Note: the PDK is modified. The flow below ran on IHP SG13G2 with a modified .lib file, in which the cells' delays, pin capacitances and power were randomly rescaled. The results are therefore not those of the original IHP SG13G2. The other PDK files (.lef, .gds, wire RC) are unchanged.

**src/rtl/interface_arb_pkg.sv**
```systemverilog
// rtl/interface_arb_pkg.sv - shared types and width helpers for the round-robin resource arbiter
package interface_arb_pkg;

    typedef enum logic [1:0] {
        IDLE  = 2'd0,
        ISSUE = 2'd1,
        WAIT  = 2'd2
    } state_e;

    function automatic int idx_w(input int n);
        return (n > 1) ? $clog2(n) : 1;
    endfunction

    // Counter must be able to hold the value TimeoutCycles-1.
    function automatic int cnt_w(input int cycles);
        return (cycles > 1) ? $clog2(cycles + 1) : 1;
    endfunction

    localparam int DefTimeoutCntW = cnt_w(16);

endpackage

```
**src/rtl/interface_rr_pick.sv**
```systemverilog
// rtl/interface_rr_pick.sv - combinational round-robin picker: first set request at or after ptr
module interface_rr_pick
    import interface_arb_pkg::*;
#(
    parameter int NumReq = 4,
    parameter int IdxW   = idx_w(NumReq)
) (
    input  logic [NumReq-1:0] req,
    input  logic [IdxW-1:0]   ptr,
    output logic [IdxW-1:0]   idx,
    output logic              any
);

    always_comb begin
        int j;
        j   = 0;
        idx = '0;
        any = 1'b0;
        for (int i = 0; i < NumReq; i++) begin
            j = int'(ptr) + i;
            if (j >= NumReq) begin
                j = j - NumReq;
            end
            if (!any && req[j]) begin
                any = 1'b1;
                idx = IdxW'(j);
            end
        end
    end

endmodule

```
**src/rtl/interface_rr_arbiter.sv**
```systemverilog
// rtl/interface_rr_arbiter.sv - round-robin arbiter serialising a/b->c transactions onto one resource
// Optional WAIT watchdog enabled by defining INTERFACE_RR_ARBITER_TIMEOUT_EN.
module interface_rr_arbiter
    import interface_arb_pkg::*;
#(
    parameter int NumReq        = 4,
    parameter int Width         = 1,
    parameter int TimeoutCycles = 16
) (
    input  logic                    i_clk,
    input  logic                    i_rst,
    input  logic [NumReq-1:0]       i_req,
    input  logic [NumReq*Width-1:0] i_a,
    input  logic [NumReq*Width-1:0] i_b,
    output logic [NumReq-1:0]       o_gnt,
    output logic [NumReq-1:0]       o_done,
    output logic [Width-1:0]        o_c,
    output logic                    o_err,
    output logic [Width-1:0]        o_res_a,
    output logic [Width-1:0]        o_res_b,
    output logic                    o_res_valid,
    input  logic                    i_res_ready,
    input  logic [Width-1:0]        i_res_c,
    input  logic                    i_res_c_valid
);

    localparam int IdxW = idx_w(NumReq);

    state_e            state, state_nxt;
    logic [IdxW-1:0]   ptr, ptr_nxt;
    logic [IdxW-1:0]   idx, idx_nxt;
    logic [IdxW-1:0]   pick_idx;
    logic              pick_any;
    logic [NumReq-1:0] gnt_nxt, done_nxt;
    logic [Width-1:0]  c_nxt, a_nxt, b_nxt;
    logic              err_nxt, valid_nxt;
    logic              finish, timeout;

`ifdef INTERFACE_RR_ARBITER_TIMEOUT_EN
    localparam int CntW = cnt_w(TimeoutCycles);
    logic [CntW-1:0] cnt, cnt_nxt;
`endif

    interface_rr_pick #(
        .NumReq (NumReq),
        .IdxW   (IdxW)
    ) u_pick (
        .req (i_req),
        .ptr (ptr),
        .idx (pick_idx),
        .any (pick_any)
    );

    always_ff @(posedge i_clk) begin
        if (i_rst) begin
            state       <= IDLE;
            ptr         <= '0;
            idx         <= '0;
            o_gnt       <= '0;
            o_done      <= '0;
            o_c         <= '0;
            o_err       <= 1'b0;
            o_res_a     <= '0;
            o_res_b     <= '0;
            o_res_valid <= 1'b0;
`ifdef INTERFACE_RR_ARBITER_TIMEOUT_EN
            cnt         <= '0;
`endif
        end else begin
            state       <= state_nxt;
            ptr         <= ptr_nxt;
            idx         <= idx_nxt;
            o_gnt       <= gnt_nxt;
            o_done      <= done_nxt;
            o_c         <= c_nxt;
            o_err       <= err_nxt;
            o_res_a     <= a_nxt;
            o_res_b     <= b_nxt;
            o_res_valid <= valid_nxt;
`ifdef INTERFACE_RR_ARBITER_TIMEOUT_EN
            cnt         <= cnt_nxt;
`endif
        end
    end

    always_comb begin
        state_nxt = state;
        ptr_nxt   = ptr;
        idx_nxt   = idx;
        gnt_nxt   = o_gnt;
        done_nxt  = '0;
        c_nxt     = o_c;
        err_nxt   = o_err;
        a_nxt     = o_res_a;
        b_nxt     = o_res_b;
        valid_nxt = o_res_valid;
        finish    = 1'b0;
        timeout   = 1'b0;
`ifdef INTERFACE_RR_ARBITER_TIMEOUT_EN
        cnt_nxt   = cnt;
`endif
        unique case (state)
            IDLE: begin
                if (pick_any) begin
                    idx_nxt           = pick_idx;
                    a_nxt             = i_a[int'(pick_idx)*Width +: Width];
                    b_nxt             = i_b[int'(pick_idx)*Width +: Width];
                    gnt_nxt           = '0;
                    gnt_nxt[pick_idx] = 1'b1;
                    valid_nxt         = 1'b1;
                    state_nxt         = ISSUE;
                end
            end
            ISSUE: begin
                if (i_res_ready) begin
                    valid_nxt = 1'b0;
                    state_nxt = WAIT;
`ifdef INTERFACE_RR_ARBITER_TIMEOUT_EN
                    cnt_nxt   = '0;
`endif
                end
            end
            WAIT: begin
                finish = i_res_c_valid;
`ifdef INTERFACE_RR_ARBITER_TIMEOUT_EN
                // A result arriving on the expiry cycle takes precedence over the timeout.
                if (!i_res_c_valid) begin
                    if (cnt == CntW'(TimeoutCycles - 1)) begin
                        timeout = 1'b1;
                    end else begin
                        cnt_nxt = cnt + CntW'(1);
                    end
                end
`endif
                if (finish || timeout) begin
                    state_nxt     = IDLE;
                    gnt_nxt       = '0;
                    done_nxt[idx] = 1'b1;
                    err_nxt       = timeout;
                    c_nxt         = timeout ? '0 : i_res_c;
                    ptr_nxt       = (idx == IdxW'(NumReq - 1)) ? '0 : idx + IdxW'(1);
                end
            end
            default: begin
                state_nxt = IDLE;
            end
        endcase
    end

endmodule

```
**config.mk**
```make
export PLATFORM = ihp-sg13g2
export DESIGN_NAME = interface_rr_arbiter
export DESIGN_NICKNAME = d
export VERILOG_FILES = /design/src/rtl/interface_arb_pkg.sv /design/src/rtl/interface_rr_pick.sv /design/src/rtl/interface_rr_arbiter.sv
export SDC_FILE = /design/constraint.sdc
export NUM_CORES = 1
export LEC_CHECK = 0
export ABC_AREA = 1
export ABC_CLOCK_PERIOD_IN_PS = 2680
export BUFFER_PORTS_ARGS = -buffer_cell sg13g2_buf_4
export CORE_UTILIZATION = 25
export CTS_BUF_LIST = sg13g2_buf_8
export CTS_CLUSTER_DIAMETER = 100
export DETAILED_ROUTE_END_ITERATION = 8
export LIB_FILES = /design/modified/sg13g2_stdcell_typ_1p20V_25C.lib
export PLACE_DENSITY_LB_ADDON = 0.12
export SLEW_MARGIN = 20
export SYNTH_ARGS = -nofsm -noshare
export SYNTH_HDL_FRONTEND = slang
export SYNTH_SLANG_ARGS = --single-unit
```
**constraint.sdc**
```tcl
create_clock -name i_clk -period 2.68 [get_ports i_clk]
set_clock_uncertainty 0.1 [all_clocks]
set_input_delay 0.134 -clock i_clk [delete_from_list [all_inputs] [get_ports i_clk]]
set_output_delay 0.134 -clock i_clk [all_outputs]
set_load 0.02 [all_outputs]
```
**ihp-sg13g2_excerpts/config.mk**
```make
# From ihp-sg13g2/config.mk (excerpt)
# The design's config.mk overrides what is set with ?=.
export DONT_USE_CELLS += \
sg13g2_lgcp_1 \
sg13g2_sighold \
sg13g2_slgcp_1 \
sg13g2_dfrbp_2
export IO_PLACER_V ?= Metal2
export IO_PLACER_H ?= Metal3
export CORE_MARGIN ?= 17.5
export PLACE_DENSITY ?= 0.65
export MIN_ROUTING_LAYER    ?= Metal2
export MAX_ROUTING_LAYER    ?= Metal5
```
**ihp-sg13g2_excerpts/tech.lef**
```lef
# From ihp-sg13g2/lef/sg13g2_tech.lef (excerpt)
LAYER Metal1
  TYPE ROUTING ;
  DIRECTION HORIZONTAL ;
  PITCH 0.42 ;
  WIDTH 0.16 ;
END Metal1
LAYER Metal2
  TYPE ROUTING ;
  DIRECTION VERTICAL ;
  PITCH 0.48 ;
  WIDTH 0.20 ;
END Metal2
LAYER Metal3
  TYPE ROUTING ;
  DIRECTION HORIZONTAL ;
  PITCH 0.42 ;
  WIDTH 0.20 ;
END Metal3
LAYER Metal4
  TYPE ROUTING ;
  DIRECTION VERTICAL ;
  PITCH 0.48 ;
  WIDTH 0.20 ;
END Metal4
LAYER Metal5
  TYPE ROUTING ;
  DIRECTION HORIZONTAL ;
  PITCH 0.42 ;
  WIDTH 0.20 ;
END Metal5
# From ihp-sg13g2/lef/sg13g2_stdcell.lef (excerpt)
SITE CoreSite
  CLASS CORE ;
  SIZE 0.48 BY 3.78 ;
END CoreSite
```
**ihp-sg13g2_excerpts/setRC.tcl**
```tcl
# From ihp-sg13g2/setRC.tcl (excerpt)
# kohm/um and pF/um, for estimates until the routed wires are extracted.
set_layer_rc -layer Metal2 -resistance 2.53519E-03 -capacitance 1.69121E-04
set_layer_rc -layer Metal3 -resistance 1.54329E-03 -capacitance 1.82832E-04
set_layer_rc -layer Metal4 -resistance 6.31424E-04 -capacitance 1.66454E-04
set_layer_rc -layer Metal5 -resistance 6.84051E-04 -capacitance 8.57431E-05
set_wire_rc -signal -resistance 2.07259E-03 -capacitance 1.73072E-04
set_wire_rc -clock -resistance 2.48603E-03 -capacitance 1.44812E-04
```
**ihp-sg13g2_excerpts/modified/cells.lib**
```liberty
/* modified .lib: these are not the original PDK's values */
/* An excerpt, not the whole library; the values are the modified ones that the flow read. It holds,
   for a selection of cell families, the type with the most total area after synthesis (run 1). It
   also covers part of the worst setup path after layout (run 1). Delay tables are given for some
   arcs of that path, cut to the rows and columns near its slews and loads. Where several tables fit
   an arc's edges, the slowest sets its delay; tables that set no delay on this path are left out.
   Further tables are examples, with their first few index points only. Other cells, attributes and
   tables are omitted. */
/* /design/modified/sg13g2_stdcell_typ_1p20V_25C.lib (modified) */
library (sg13g2_stdcell_typ_1p20V_25C) {
  delay_model : table_lookup;
  capacitive_load_unit (1,pf);
  leakage_power_unit : "1pW";
  time_unit : "1ns";
  voltage_unit : "1V";
  nom_voltage : 1.2;
  power_lut_template (POWER_7x7ds1) {
    variable_1 : input_transition_time;
    variable_2 : total_output_net_capacitance;
  }
  lu_table_template (TIMING_DELAY_7x7ds1) {
    variable_1 : input_net_transition;
    variable_2 : total_output_net_capacitance;
  }
  power_lut_template (passive_POWER_7x1ds1) {
    variable_1 : input_transition_time;
  }
  cell (sg13g2_a21oi_1) {
    area : 9.072;
    cell_leakage_power : 200.335;
    pin (Y) {
      direction : "output";
      function : "!((A1*A2)+B1)";
    }
    pin (A1) {
      direction : "input";
      capacitance : 0.00337559;
      rise_capacitance : 0.00334423;
      fall_capacitance : 0.00340695;
    }
    pin (A2) {
      direction : "input";
      capacitance : 0.00341543;
      rise_capacitance : 0.00346732;
      fall_capacitance : 0.00336354;
    }
    pin (B1) {
      direction : "input";
      capacitance : 0.00322368;
      rise_capacitance : 0.00330266;
      fall_capacitance : 0.00314472;
    }
  }
  cell (sg13g2_a22oi_1) {
    area : 10.8486;
    pin (Y) {
      direction : "output";
      function : "!((A1*A2)+(B1*B2))";
      timing () {
        related_pin : "B2";
        timing_sense : negative_unate;
        timing_type : combinational;
        when : "(A1 * !A2)";
        cell_fall (TIMING_DELAY_7x7ds1) {
          index_1 ("0.0186, 0.0966, 0.174");
          index_2 ("0.001, 0.0234, 0.039");
          values ( \
            "0.0453295, 0.168345, 0.252223", \
            "0.0784039, 0.223249, 0.308033", \
            "0.0971742, 0.27055, 0.360705" \
          );
        }
      }
    }
    pin (A1) {
      direction : "input";
      capacitance : 0.00347604;
      rise_capacitance : 0.00345024;
      fall_capacitance : 0.00350185;
    }
    pin (A2) {
      direction : "input";
      capacitance : 0.00346717;
      rise_capacitance : 0.00352471;
      fall_capacitance : 0.00340965;
    }
    pin (B1) {
      direction : "input";
      capacitance : 0.00340241;
      rise_capacitance : 0.00355606;
      fall_capacitance : 0.00324878;
    }
    pin (B2) {
      direction : "input";
      capacitance : 0.00337724;
      rise_capacitance : 0.00344824;
      fall_capacitance : 0.00330624;
    }
  }
  cell (sg13g2_buf_1) {
    area : 7.2576;
    pin (X) {
      direction : "output";
      function : "A";
      timing () {
        related_pin : "A";
        timing_sense : positive_unate;
        timing_type : combinational;
        cell_rise (TIMING_DELAY_7x7ds1) {
          index_1 ("0.174, 0.3294, 0.6408");
          index_2 ("0.039, 0.0648, 0.108");
          values ( \
            "0.302224, 0.403653, 0.573097", \
            "0.347122, 0.448094, 0.617339", \
            "0.411885, 0.512728, 0.681344" \
          );
        }
      }
    }
    pin (A) {
      direction : "input";
      capacitance : 0.00244446;
      rise_capacitance : 0.00247615;
      fall_capacitance : 0.00241277;
    }
  }
  cell (sg13g2_buf_8) {
    area : 23.5872;
    cell_leakage_power : 1620.89;
    pin (X) {
      direction : "output";
      function : "A";
    }
    pin (A) {
      direction : "input";
      capacitance : 0.00925104;
      rise_capacitance : 0.00940556;
      fall_capacitance : 0.00909654;
    }
  }
  cell (sg13g2_dfrbpq_1) {
    area : 48.9888;
    cell_leakage_power : 939.349;
    pin (Q) {
      direction : "output";
      function : "IQ";
      timing () {
        related_pin : "CLK";
        timing_sense : non_unate;
        timing_type : rising_edge;
        cell_rise (TIMING_DELAY_7x7ds1) {
          index_1 ("0.0186, 0.0966");
          index_2 ("0.0234, 0.039");
          values ( \
            "0.312394, 0.37347", \
            "0.36618, 0.427419" \
          );
        }
      }
    }
    pin (CLK) {
      direction : "input";
      capacitance : 0.00362828;
      rise_capacitance : 0.00388985;
      fall_capacitance : 0.00332312;
      internal_power () {
        rise_power (passive_POWER_7x1ds1) {
          index_1 ("0.0186, 0.0966");
          values ( \
            "0.0157969, 0.0152445" \
          );
        }
      }
    }
    pin (D) {
      direction : "input";
      capacitance : 0.0018597;
      rise_capacitance : 0.00184648;
      fall_capacitance : 0.00187293;
    }
    pin (RESET_B) {
      direction : "input";
      capacitance : 0.00666352;
      rise_capacitance : 0.00667653;
      fall_capacitance : 0.00665268;
    }
    ff (IQ,IQN) {
      clear : "RESET_B'";
      clocked_on : "CLK";
      next_state : "D";
    }
  }
  cell (sg13g2_inv_1) {
    area : 5.4432;
    cell_leakage_power : 71.1936;
    pin (Y) {
      direction : "output";
      function : "!(A)";
    }
    pin (A) {
      direction : "input";
      capacitance : 0.00283878;
      rise_capacitance : 0.00289001;
      fall_capacitance : 0.00278755;
    }
  }
  cell (sg13g2_inv_4) {
    area : 10.8864;
    pin (Y) {
      direction : "output";
      function : "!(A)";
      timing () {
        related_pin : "A";
        timing_sense : negative_unate;
        timing_type : combinational;
        cell_fall (TIMING_DELAY_7x7ds1) {
          index_1 ("0.0966, 0.174, 0.3294");
          index_2 ("0.001, 0.0936");
          values ( \
            "0.0486101, 0.178869", \
            "0.0606995, 0.230473", \
            "0.0757793, 0.307732" \
          );
        }
      }
    }
    pin (A) {
      direction : "input";
      capacitance : 0.0111089;
      rise_capacitance : 0.0113081;
      fall_capacitance : 0.0109096;
    }
  }
  cell (sg13g2_nand2_1) {
    area : 7.2576;
    cell_leakage_power : 186.052;
    pin (Y) {
      direction : "output";
      function : "!(A*B)";
      internal_power () {
        related_pin : "B";
        rise_power (POWER_7x7ds1) {
          index_1 ("0.0186, 0.0966");
          index_2 ("0.001, 0.0234");
          values ( \
            "0.00234014, 0.00251714", \
            "0.00215713, 0.00235383" \
          );
        }
      }
    }
    pin (A) {
      direction : "input";
      capacitance : 0.00271277;
      rise_capacitance : 0.00275198;
      fall_capacitance : 0.00267357;
    }
    pin (B) {
      direction : "input";
      capacitance : 0.00279943;
      rise_capacitance : 0.00291027;
      fall_capacitance : 0.00268859;
    }
  }
  cell (sg13g2_nand3_1) {
    area : 9.072;
    pin (Y) {
      direction : "output";
      function : "!(A*B*C)";
      timing () {
        related_pin : "C";
        timing_sense : negative_unate;
        timing_type : combinational;
        cell_fall (TIMING_DELAY_7x7ds1) {
          index_1 ("0.0966, 0.174");
          index_2 ("0.0234, 0.039, 0.0648");
          values ( \
            "0.2081, 0.294988, 0.43815", \
            "0.23267, 0.320703, 0.464183" \
          );
        }
      }
    }
    pin (A) {
      direction : "input";
      capacitance : 0.00270698;
      rise_capacitance : 0.0027408;
      fall_capacitance : 0.00267317;
    }
    pin (B) {
      direction : "input";
      capacitance : 0.00282892;
      rise_capacitance : 0.00292802;
      fall_capacitance : 0.00272983;
    }
    pin (C) {
      direction : "input";
      capacitance : 0.00280042;
      rise_capacitance : 0.00291423;
      fall_capacitance : 0.0026866;
    }
  }
  cell (sg13g2_nor2_1) {
    area : 7.2576;
    cell_leakage_power : 127.702;
    pin (Y) {
      direction : "output";
      function : "!(A+B)";
      timing () {
        related_pin : "B";
        timing_sense : negative_unate;
        timing_type : combinational;
        cell_rise (TIMING_DELAY_7x7ds1) {
          index_1 ("0.0186, 0.0966, 0.174, 0.3294");
          index_2 ("0.001, 0.0234");
          values ( \
            "0.0322538, 0.152774", \
            "0.0530697, 0.184901", \
            "0.0643135, 0.215169", \
            "0.0796583, 0.268328" \
          );
        }
      }
      internal_power () {
        related_pin : "B";
        rise_power (POWER_7x7ds1) {
          index_1 ("0.0186, 0.0966, 0.174");
          index_2 ("0.001, 0.0234");
          values ( \
            "0.00270526, 0.00321125", \
            "0.00260423, 0.00290449", \
            "0.00279085, 0.0028777" \
          );
        }
      }
    }
    pin (A) {
      direction : "input";
      capacitance : 0.00288865;
      rise_capacitance : 0.00286157;
      fall_capacitance : 0.00291572;
    }
    pin (B) {
      direction : "input";
      capacitance : 0.00277311;
      rise_capacitance : 0.00284313;
      fall_capacitance : 0.00270307;
    }
  }
  cell (sg13g2_o21ai_1) {
    area : 9.072;
    cell_leakage_power : 225.419;
    pin (Y) {
      direction : "output";
      function : "!((A1+A2)*B1)";
      timing () {
        related_pin : "A1";
        timing_sense : negative_unate;
        timing_type : combinational;
        cell_rise (TIMING_DELAY_7x7ds1) {
          index_1 ("0.0186, 0.0966");
          index_2 ("0.001, 0.0234, 0.039");
          values ( \
            "0.0574837, 0.192319, 0.284646", \
            "0.0819995, 0.220188, 0.312758" \
          );
        }
      }
    }
    pin (A1) {
      direction : "input";
      capacitance : 0.00364127;
      rise_capacitance : 0.00374131;
      fall_capacitance : 0.00354123;
    }
    pin (A2) {
      direction : "input";
      capacitance : 0.00360785;
      rise_capacitance : 0.00380974;
      fall_capacitance : 0.00340595;
    }
    pin (B1) {
      direction : "input";
      capacitance : 0.0034664;
      rise_capacitance : 0.00356359;
      fall_capacitance : 0.00336921;
    }
  }
  cell (sg13g2_tiehi) {
    area : 7.2576;
    cell_leakage_power : 99.293;
    pin (L_HI) {
      direction : "output";
      function : "1";
    }
  }
  cell (sg13g2_xor2_1) {
    area : 14.5152;
    cell_leakage_power : 284.618;
    pin (X) {
      direction : "output";
      function : "(A^B)";
      timing () {
        related_pin : "A";
        timing_sense : non_unate;
        timing_type : combinational;
        cell_rise (TIMING_DELAY_7x7ds1) {
          index_1 ("0.0186, 0.0966, 0.174");
          index_2 ("0.001, 0.0234, 0.039");
          values ( \
            "0.0616625, 0.2002, 0.295085", \
            "0.0917066, 0.234955, 0.330148", \
            "0.110093, 0.264212, 0.360201" \
          );
        }
      }
    }
    pin (A) {
      direction : "input";
      capacitance : 0.00729649;
      rise_capacitance : 0.00738334;
      fall_capacitance : 0.00720964;
    }
    pin (B) {
      direction : "input";
      capacitance : 0.00652222;
      rise_capacitance : 0.0066253;
      fall_capacitance : 0.00641915;
    }
  }
}
```
(results with the modified .lib)
Cells and area after synthesis (run 1), for the excerpt's cell types
Instances and area
  dfrbpq_1: number 18, area 881.8 um^2
  nand2_1: number 37, area 268.5 um^2
  nor2_1: number 22, area 159.7 um^2
  nand3_1: number 17, area 154.2 um^2
  a21oi_1: number 11, area 99.8 um^2
  inv_1: number 13, area 70.8 um^2
  o21ai_1: number 6, area 54.4 um^2
  buf_8: number 1, area 23.6 um^2
  inv_4: number 2, area 21.8 um^2
  buf_1: number 2, area 14.5 um^2
  xor2_1: number 1, area 14.5 um^2
  a22oi_1: number 1, area 10.8 um^2
  tiehi: number 1, area 7.3 um^2
  other types (10): number 34, area 346.6 um^2
  all cells: number 166, area 2128.3 um^2

Slew, load and delay along the final worst setup path (run 1)
With extracted wires. A load is pins plus wire; the timer also models wire resistance, so a delay can differ from the table's value at that load.
Start of the path
  path kind: reg2reg
  launch clock arrival: 0.2068 ns
Arc by arc
  dfrbpq_1: timing arc CLK->Q, edge in and out rise->rise, input wire delay 0.0000 ns, input transition 0.0388 ns, load capacitance 0.0335 pF, cell delay 0.3654 ns, output arrival 0.5723 ns
  buf_1: timing arc A->X, edge in and out rise->rise, input wire delay 0.0007 ns, input transition 0.1991 ns, load capacitance 0.0414 pF, cell delay 0.3185 ns, output arrival 0.8915 ns
  inv_4: timing arc A->Y, edge in and out rise->fall, input wire delay 0.0006 ns, input transition 0.2456 ns, load capacitance 0.0258 pF, cell delay 0.1207 ns, output arrival 1.0128 ns
  nor2_1: timing arc B->Y, edge in and out fall->rise, input wire delay 0.0002 ns, input transition 0.0889 ns, load capacitance 0.0069 pF, cell delay 0.0853 ns, output arrival 1.0983 ns
  nor3_1: timing arc C->Y, edge in and out rise->fall, input wire delay 0.0000 ns, input transition 0.0757 ns, load capacitance 0.0092 pF, cell delay 0.0593 ns, output arrival 1.1577 ns
  o21ai_1: timing arc A1->Y, edge in and out fall->rise, input wire delay 0.0000 ns, input transition 0.0532 ns, load capacitance 0.0085 pF, cell delay 0.1140 ns, output arrival 1.2717 ns
  nand3_1: timing arc C->Y, edge in and out rise->fall, input wire delay 0.0001 ns, input transition 0.1006 ns, load capacitance 0.0329 pF, cell delay 0.2620 ns, output arrival 1.5338 ns
  nor2_1: timing arc B->Y, edge in and out fall->rise, input wire delay 0.0007 ns, input transition 0.2651 ns, load capacitance 0.0106 pF, cell delay 0.1472 ns, output arrival 1.6817 ns
  a22oi_1: timing arc B2->Y, edge in and out rise->fall, input wire delay 0.0001 ns, input transition 0.1266 ns, load capacitance 0.0034 pF, cell delay 0.1027 ns, output arrival 1.7844 ns
  nor2_1: timing arc B->Y, edge in and out fall->rise, input wire delay 0.0000 ns, input transition 0.0874 ns, load capacitance 0.0026 pF, cell delay 0.0598 ns, output arrival 1.8443 ns
End of the path
  data arrival time: 1.8443 ns
  required time: 2.6229 ns
  path slack: 0.7786 ns

(results with the modified .lib)
==> results_dict.tcl, run 1 <==
set metrics [dict create \
    htree_levels 2 \
    ys_seq_elements 18 \
    relSlewSlack_pct 89.4 \
    run_status "finished, final reports clean" \
    grt-busiest-layer "Metal2" \
    yosysWarnings 1 \
    required_ns 2.62 \
    port_buffers 28 \
    wl_metal4_um 14 \
    cts_sinks 18 \
    rsz0062_at_grt "no" \
    drc_errors 0 \
    cts-resized-gates 0 \
    grt_pass1_vias 1196 \
    grt_pass1_wl_mm 6.84 \
    io_pins 30 \
    peakVddDrop_uv 2420 \
    critPathMaxFanout 8 \
    critPathLaunchType "register" \
    grt_usage_pct 3.85 \
    drive_above_1_share_pct 23.0 \
    worst_slack_ns 0.779 \
    cts_root_buffer "buf_8" \
    period_minus_slack_ns 1.90 \
    fin_crit_sh_pct 70.9 \
    power_density_mw_per_mm2 349 \
    synth_area_mm2 0.00213 \
    max_cap_violations 0 \
    detail_route.wl_per_cell_um 18.9 \
    crit_type "reg -> reg" \
    metal3_usage_pct 6.78 \
    power.leakage_nw 622 \
    viasPerCell 5.09 \
    num_tap_cells 0 \
    syn_to_final_growth_pct 29.5 \
    grt_util_metal2_pct 8.82 \
    clkTransAtPathRegs_ns 0.04 \
    drv_fanout 0 \
    cts_setup_buffers 0 \
    post-route-util_pct 33.1 \
    cts_tree "done" \
    wl_metal3_mm 2.04 \
    dpl.hpwl_mm 3.43 \
    overflow 0 \
    core_mm2 0.00832 \
    fin_setup_tns_ns 0 \
    use_metal4_pct 0 \
    die_w_um 127 \
    antenna_found_initial 0 \
    cp.arrival_ns 1.84 \
    die_area_mm2 0.0162 \
    yosysUniqueCellTypes 23 \
    first_pass_iters 3 \
    syn_avg_cell_area_um2 12.8 \
    clkLatencyLatePin_ns 0.21 \
    grt_max_degree 9 \
    fmax_mhz 526 \
    endpoint_kind "register" \
    metal2_length_mm 2.05 \
    drt_iter0_drc 56 \
    slew_violations 0 \
    routed_wl_mm 4.11 \
    ant_nets 0 \
    hold_violations 0 \
    setup_viol 0 \
    final_nets 234 \
    post-place-ws_ns 0.773 \
    n_antenna_cell 0 \
    dieHeight_um 127 \
    syn_inst 166 \
    cts_buffers 5 \
    hp-class "in -> reg" \
    cts.path.max_buffers 2 \
    start_util_pct 25.6 \
    ys_seq_area_share_pct 41.4 \
    tightest_slew_ns 0.265 \
    via_count 1104 \
    rows 24 \
    postCtsHoldBufs 0 \
    finalWeightedCongestion 0.510 \
]
## flip-flops by register name, summed over array words and instances (netlist names)
signal       flops
o_done           4
o_gnt            4
idx              2
ptr              2
state            2
o_c              1
o_res_a          1
o_res_b          1
o_res_valid      1
## logic make-up after synthesis
| kind of cell | Yosys count | synth area share [%] |
|---|---|---|
| flops | 18 | 41.4 |
| simple gates | 107 | 42.3 |
| other cells | 2 | 0.682 |
| compound gates | 18 | 7.76 |
| xor+xnor | 1 | 0.682 |
| buf+inv | 20 | 7.16 |
## per-stage QoR
| stage | hold slack (ns) | cells | area [µm²] | total power [mW] |
|---|---|---|---|---|
| 2_1_floorplan | 0.197 | 183 | 2250 | 0.661 |
| 3_3_place_gp | 0.258 | 210 | 2630 | 0.714 |
| 3_5_place_dp | 0.253 | 210 | 2630 | 0.712 |
| 4_1_cts | 0.0256 | 217 | 2760 | 0.970 |
| 5_1_grt | 0.0280 | 217 | 2760 | 0.996 |
| 6_report | 0.0309 | 217 | 2760 | 0.961 |
## final cells by class
type	count	area, µm²
fillers	587	5560
tie cells	19	138
flip-flops and latches	18	882
clock buffers	5	118
multi-input cells	126	1080
repair buffers	31	428
inverters	16	99.8
clock inverters	2	10.9
## cells in the mapped netlist
cell	count	share of area (%)
o21ai_1	6	2.6
dfrbpq_1	18	41
nand3_1	17	7.2
nand4_1	1	0.51
buf_8	1	1.1
nor3_1	7	3.0
a21oi_1	11	4.7
inv_1	13	3.3
nor2b_2	5	3.0
a22oi_1	1	0.51
nand2_2	4	2.0
tiehi	1	0.34
nor2b_1	5	2.1
xor2_1	1	0.68
nand2b_1	4	1.7
tielo	1	0.34
buf_4	1	0.68
inv_4	2	1.0
buf_1	2	0.68
nor2_1	22	7.5
nor2_2	5	2.6
inv_2	1	0.34
nand2_1	37	13
## worst paths after layout
| check | start | to | slack [ns] | cells past startpoint |
|---|---|---|---|---|
| hold reg to reg | o_res_valid | o_res_valid | 0.32 | 2 |
| hold / removal | i_rst | state[1] | 0.03 | 2 |
| setup reg to reg | ptr[0] | o_gnt[0] | 0.78 | 9 |
| setup / recovery | ptr[0] | o_gnt[0] | 0.78 | 9 |
## placed cells by master, fill, tap and decap left out, drive strengths merged
| master | instances |
|---|---|
| nand2 | 41 |
| buf | 36 |
| nor2 | 27 |
| dfrbpq | 18 |
| tiehi | 18 |
| inv | 18 |
| nand3 | 17 |
| a21oi | 11 |
| nor2b | 10 |
| nor3 | 7 |
| o21ai | 6 |
| nand2b | 4 |
| nand4 | 1 |
| a22oi | 1 |
| xor2 | 1 |
| tielo | 1 |
## metal layers
layer / vias to the layer above / share of wire [%]
Metal1: 627 / -
Metal2: 471 / 50
Metal3: 6 / 50
Metal4: 0 / 0.34
Metal5: - / 0
## power breakdown
| group | internal [mW] | switching (mW) | total [mW] |
|---|---|---|---|
| Combinational | 0.0660 | 0.0715 | 0.138 |
| Clock | 0.172 | 0.0851 | 0.258 |
| Sequential | 0.556 | 0.0102 | 0.566 |
## critical path, cell delays in order (launching register included)
cell and delay (ns):
dfrbpq_1 0.37, buf_1 0.32, inv_4 0.12, nor2_1 0.09
nor3_1 0.06, o21ai_1 0.11, nand3_1 0.26, nor2_1 0.15
a22oi_1 0.10, nor2_1 0.06
Power figures use the tool's default switching activity.
==> run 2, diff against run 1 <==
--- a/config.mk
+++ b/config.mk
@@ -6,7 +6,7 @@
 export NUM_CORES = 1
 export LEC_CHECK = 0
 export ABC_AREA = 1
-export ABC_CLOCK_PERIOD_IN_PS = 2680
+export ABC_CLOCK_PERIOD_IN_PS = 1700
 export BUFFER_PORTS_ARGS = -buffer_cell sg13g2_buf_4
 export CORE_UTILIZATION = 25
 export CTS_BUF_LIST = sg13g2_buf_8
==> constraint.sdc (replaced) <==
create_clock -name i_clk -period 1.7 [get_ports i_clk]
set_clock_uncertainty 0.1 [all_clocks]
set_input_delay 0.085 -clock i_clk [delete_from_list [all_inputs] [get_ports i_clk]]
set_output_delay 0.085 -clock i_clk [all_outputs]
set_load 0.02 [all_outputs]
(results with the modified .lib)
==> results_dict.tcl, run 2 (synthesis gave the netlist of run 1 again) <==
set metrics [dict create \
    run_status "finished, final reports clean" \
    post-route-util_pct 33.9 \
    relSlewSlack_pct 92.5 \
    ant_nets 0 \
    final_cell_area_mm2 0.00282 \
    nFillCells 564 \
    core_mm2 0.00832 \
    htree_levels 2 \
    die_w_um 127 \
    via_count 1144 \
    clkLatencyLatePin_ns 0.21 \
    endpoint_kind "register" \
    finalWeightedCongestion 0.504 \
    first_pass_iters 4 \
    crit_slowest_cell "dfrbpq_2" \
    cts.path.max_buffers 2 \
    fmax_mhz 630 \
    antenna_found_initial 0 \
    fin_crit_sh_pct 93.4 \
    grt_usage_pct 3.83 \
    dieHeight_um 127 \
    viasPerCell 5.20 \
    post-place-ws_ns 0.0259 \
    routed_wl_mm 4.22 \
    die_area_mm2 0.0162 \
    setup_viol 0 \
    crit_type "reg -> reg" \
    drive_above_1_share_pct 25.0 \
    start_util_pct 25.6 \
    multi_input_area_mm2 0.00108 \
    dpl.cell_count 211 \
    period_minus_slack_ns 1.59 \
    hp-class "in -> reg" \
    drt_iter0_drc 29 \
    detail_route.wl_per_cell_um 19.2 \
    cts_sinks 18 \
    overflow 0 \
    rows 24 \
    n_antenna_cell 0 \
    fin_setup_tns_ns 0 \
    port_buffers 28 \
    worst_slack_ns 0.113 \
    reg.largest.list "o_done x4, o_gnt x4" \
    hold_violations 0 \
    required_ns 1.65 \
    max_stage_delay_ns 0.29 \
    cp.arrival_ns 1.54 \
    cts_tree "done" \
    dpl.hpwl_mm 3.49 \
    io_pins 30 \
    path_cells "buf_2 > nand2b_1 > nand2_1 > nor2_2 > nor2_2 > nand3_1 > nand3_1 > buf_4 > nor3_1 > nor2_1 > nor2b_1 > nor2b_1" \
    dpl_cell_area_mm2 0.00265 \
    power.leakage_nw 624 \
    clkTransAtPathRegs_ns 0.04 \
    cts_root_buffer "buf_8" \
    drv_fanout 0 \
    final_common_cell "nand2_1" \
    rsz0062_at_grt "yes" \
    reg2reg_slack_ns 0.11 \
    critPathLaunchType "register" \
    num_tap_cells 0 \
    max_cap_violations 0 \
    drc_errors 0 \
    cts_buffers 5 \
    hold_slack_ns 0.0244 \
    grt_pass1_vias 1189 \
    peakVddDrop_uv 4840 \
    power_density_mw_per_mm2 541 \
    grt_pass1_wl_mm 6.78 \
    seqCellArea_um2 884 \
    final_cell_mix "nand2_1, buf_4, nor2_1" \
    syn_to_final_growth_pct 32.4 \
    slew_violations 0 \
    final_nets 237 \
    stdcell_count 220 \
    total_power_mw 1.52 \
    critPathMaxFanout 7 \
    grt_max_degree 9 \
    tightest_slew_ns 0.187 \
]
-- run 2: path summary, 6_finish.rpt --
path                     from          end  depth (start not counted)
setup / recovery       ptr[0]      o_res_b                         12
hold reg to reg   o_res_valid  o_res_valid                          2
hold / removal        i_res_c          o_c                          3
setup reg to reg       ptr[0]      o_res_b                         12
-- run 2: where the power goes --
group | switching, mW | internal [mW]
logic | 0.116 | 0.111
registers | 0.0156 | 0.877
clock network | 0.133 | 0.271
total | 0.265 | 1.26
-- run 2: final cells by class --
type	instances	share of cell area, %
Inverter	16	3.54
Timing Repair Buffer	34	17.2
Clock inverter	2	0.386
Multi-Input combinational cell	126	38.4
Clock buffer	5	4.19
Sequential cell	18	31.4
Tie cell	19	4.89
-- run 2: worst max-delay path: cells and delay by family, from the launching register on --
family                 cells  cell delay (ns)
and+or+nand+nor           10             0.69
buffers and inverters      2             0.32
DFF                        1             0.29
-- run 2: what timing repair did --
action                                  CTS  global route
endpoints found under the setup margin    0             7
setup buffers                             0             2
hold buffers                              1             0
gates resized for setup                   0             2
hold endpoints to repair                  3             0
-- run 2: metal layers --
metal / part of all wire [%] / vias to the layer above / global-route usage [%] / wire length, µm
Metal1: - / 632 / - / -
Metal2: 50 / 498 / 8.76 / 2100
Metal3: 49 / 14 / 6.76 / 2080
Metal4: 0.69 / 0 / 0 / 29
Metal5: 0 / - / 0 / 0
==> run 3, diff against run 2 <==
--- a/config.mk
+++ b/config.mk
@@ -8,6 +8,8 @@
 export ABC_AREA = 1
 export ABC_CLOCK_PERIOD_IN_PS = 1700
 export BUFFER_PORTS_ARGS = -buffer_cell sg13g2_buf_4
+export CELL_PAD_IN_SITES_DETAIL_PLACEMENT = 0
+export CELL_PAD_IN_SITES_GLOBAL_PLACEMENT = 1
 export CORE_UTILIZATION = 25
 export CTS_BUF_LIST = sg13g2_buf_8
 export CTS_CLUSTER_DIAMETER = 100
(results with the modified .lib)
==> results_dict.tcl, run 3 (synthesis gave the netlist of run 1 again) <==
set metrics [dict create \
    antenna_found_initial 0 \
    combPwrFrac_pct 15.5 \
    overflow 0 \
    power_density_mw_per_mm2 529 \
    port_buffers 28 \
    wl_metal3_mm 1.73 \
    power_frac_clock_pct 26.3 \
    path_cells "buf_8 > nand2_2 > nor2b_2 > nor2_2 > o21ai_1 > nand3_1 > nand3_1 > nand3_1 > nor2b_1 > nor2b_1" \
    rsz0062_at_grt "yes" \
    path_buf_inv 1 \
    rows 24 \
    period_minus_slack_ns 1.61 \
    routed_wl_mm 4.32 \
    final_nets 242 \
    die_w_um 127 \
    fin_crit_sh_pct 94.6 \
    cts_buffers 5 \
    crit_type "reg -> reg" \
    drive_above_1_share_pct 28.9 \
    slew_violations 0 \
    run_status "finished, final reports clean" \
    grt_usage_pct 4.05 \
    cp_top_family "simple AND/OR/NAND/NOR gates" \
    io_pins 30 \
    nFillCells 578 \
    internal_power_mw 1.26 \
    final_cell_mix "nand2_1, buf_4, nor2_1, tiehi" \
    n_antenna_cell 0 \
    hold_violations 0 \
    swShare_pct 17.5 \
    clkLatencyLatePin_ns 0.21 \
    cts_root_buffer "buf_8" \
    core_mm2 0.00832 \
    peakVddDrop_uv 3610 \
    grt_max_degree 9 \
    dpl.hpwl_mm 3.68 \
    max_stage_delay_ns 0.31 \
    grt_pass1_wl_mm 7.19 \
    setup_viol 0 \
    reg.largest.list "o_done x4, o_gnt x4" \
    grt_pass1_vias 1202 \
    crit_slowest_cell "dfrbpq_2" \
    multi_input_area_mm2 0.00113 \
    finalWeightedCongestion 0.474 \
    start_util_pct 25.6 \
    viasPerCell 5.03 \
    dieHeight_um 127 \
    cts_tree "done" \
    via_count 1131 \
    drt_iter0_drc 57 \
    ant_nets 0 \
    hp-class "in -> reg" \
    switchingPower_mw 0.269 \
    hold_slack_ns 0.0199 \
    cts.path.max_buffers 2 \
    endpoint_kind "register" \
    stdcell_count 225 \
    wl_metal4_um 33 \
    cp.arrival_ns 1.56 \
    die_area_mm2 0.0162 \
    power.leakage_nw 611 \
    htree_levels 2 \
    dpl.cell_count 214 \
    num_tap_cells 0 \
    drc_errors 0 \
    detail_route.wl_per_cell_um 19.2 \
    final_common_cell "nand2_1" \
    pwr-share-seq_pct 58.2 \
    required_ns 1.66 \
    fmax_mhz 622 \
    relSlewSlack_pct 88.6 \
    critPathMostFrequentCell "nand3_1" \
    first_pass_iters 4 \
    post-route-util_pct 34.9 \
    drv_fanout 0 \
    cts_sinks 18 \
    syn_to_final_growth_pct 36.2 \
    max_cap_violations 0 \
    tightest_slew_ns 0.286 \
    critPathMaxFanout 8 \
    critPathLaunchType "register" \
    seqCellArea_um2 884 \
    clkTransAtPathRegs_ns 0.04 \
    metal2_length_mm 2.56 \
]
-- run 3: changes by cell type in the layout (fill, tap and decap cells not counted), moves of 4 or more --
cell     before  now
buf_1         2    8
nand2_1      36   32
nand2_2       5    9
nor2_1       22   18
nor2_2        5    9
-- run 3: final cells by class --
cell class | instances | share of cell area [%]
clock buffer | 5 | 4.07
multi-input combinational | 126 | 38.9
timing repair buffer | 39 | 17.7
tie | 19 | 4.76
sequential | 18 | 30.5
inverter | 16 | 3.69
clock inverter | 2 | 0.375
-- run 3: repair_timing --
item                                   4_1_cts  5_1_grt
endpoints found under the hold margin        3        0
hold buffers                                 1        0
gates cloned                                 0        0
setup buffers                                0        3
gates resized for setup                      1       13
pin swaps                                    0        6
setup endpoints to repair                    2        7
-- run 3: metrics by stage --
step / worst slack, ns / cell area, µm² / setup TNS [ns] / power (mW)
2_1_floorplan: 0.235 / 2250 / 0 / 1.04
3_3_place_gp: 0.0141 / 2670 / 0 / 1.13
3_5_place_dp: -0.0331 / 2670 / -0.0470 / 1.13
4_1_cts: 0.0456 / 2820 / 0 / 1.54
5_1_grt: -0.0423 / 2900 / -0.0630 / 1.59
6_report: 0.0914 / 2900 / 0 / 1.53
-- run 3: final timing paths --
| check | slack, ns | endpoint | cells past startpoint | startpoint |
|---|---|---|---|---|
| max | 0.09 | o_res_b | 10 | ptr[0] |
| min | 0.02 | o_c | 3 | i_res_c |
| max reg2reg | 0.09 | o_res_b | 10 | ptr[0] |
| min reg2reg | 0.32 | o_res_valid | 2 | o_res_valid |
-- run 3: power by group through the flow --
stage                     logic, mW  clock network, mW  registers [mW]
after floorplan               0.131                  0           0.910
after global placement        0.224                  0           0.902
after detailed placement      0.226                  0           0.903
after CTS                     0.228              0.415           0.893
after global routing          0.266              0.433           0.895
final                         0.238              0.404           0.893
-- run 3: metal layers --
metal | GRT usage, % | vias up | part of all wire (%)
Metal1 | - | 644 | -
Metal2 | 11.0 | 477 | 59
Metal3 | 5.82 | 10 | 40
Metal4 | 0 | 0 | 0.76
Metal5 | 0 | - | 0
-- run 3: worst register-to-register path, stage by stage (launching register included) --
cell      delay [ns]
dfrbpq_2        0.31
buf_8           0.17
nand2_2         0.04
nor2b_2         0.11
nor2_2          0.05
o21ai_1         0.11
nand3_1         0.27
nand3_1         0.11
nand3_1         0.09
nor2b_1         0.06
nor2b_1         0.04
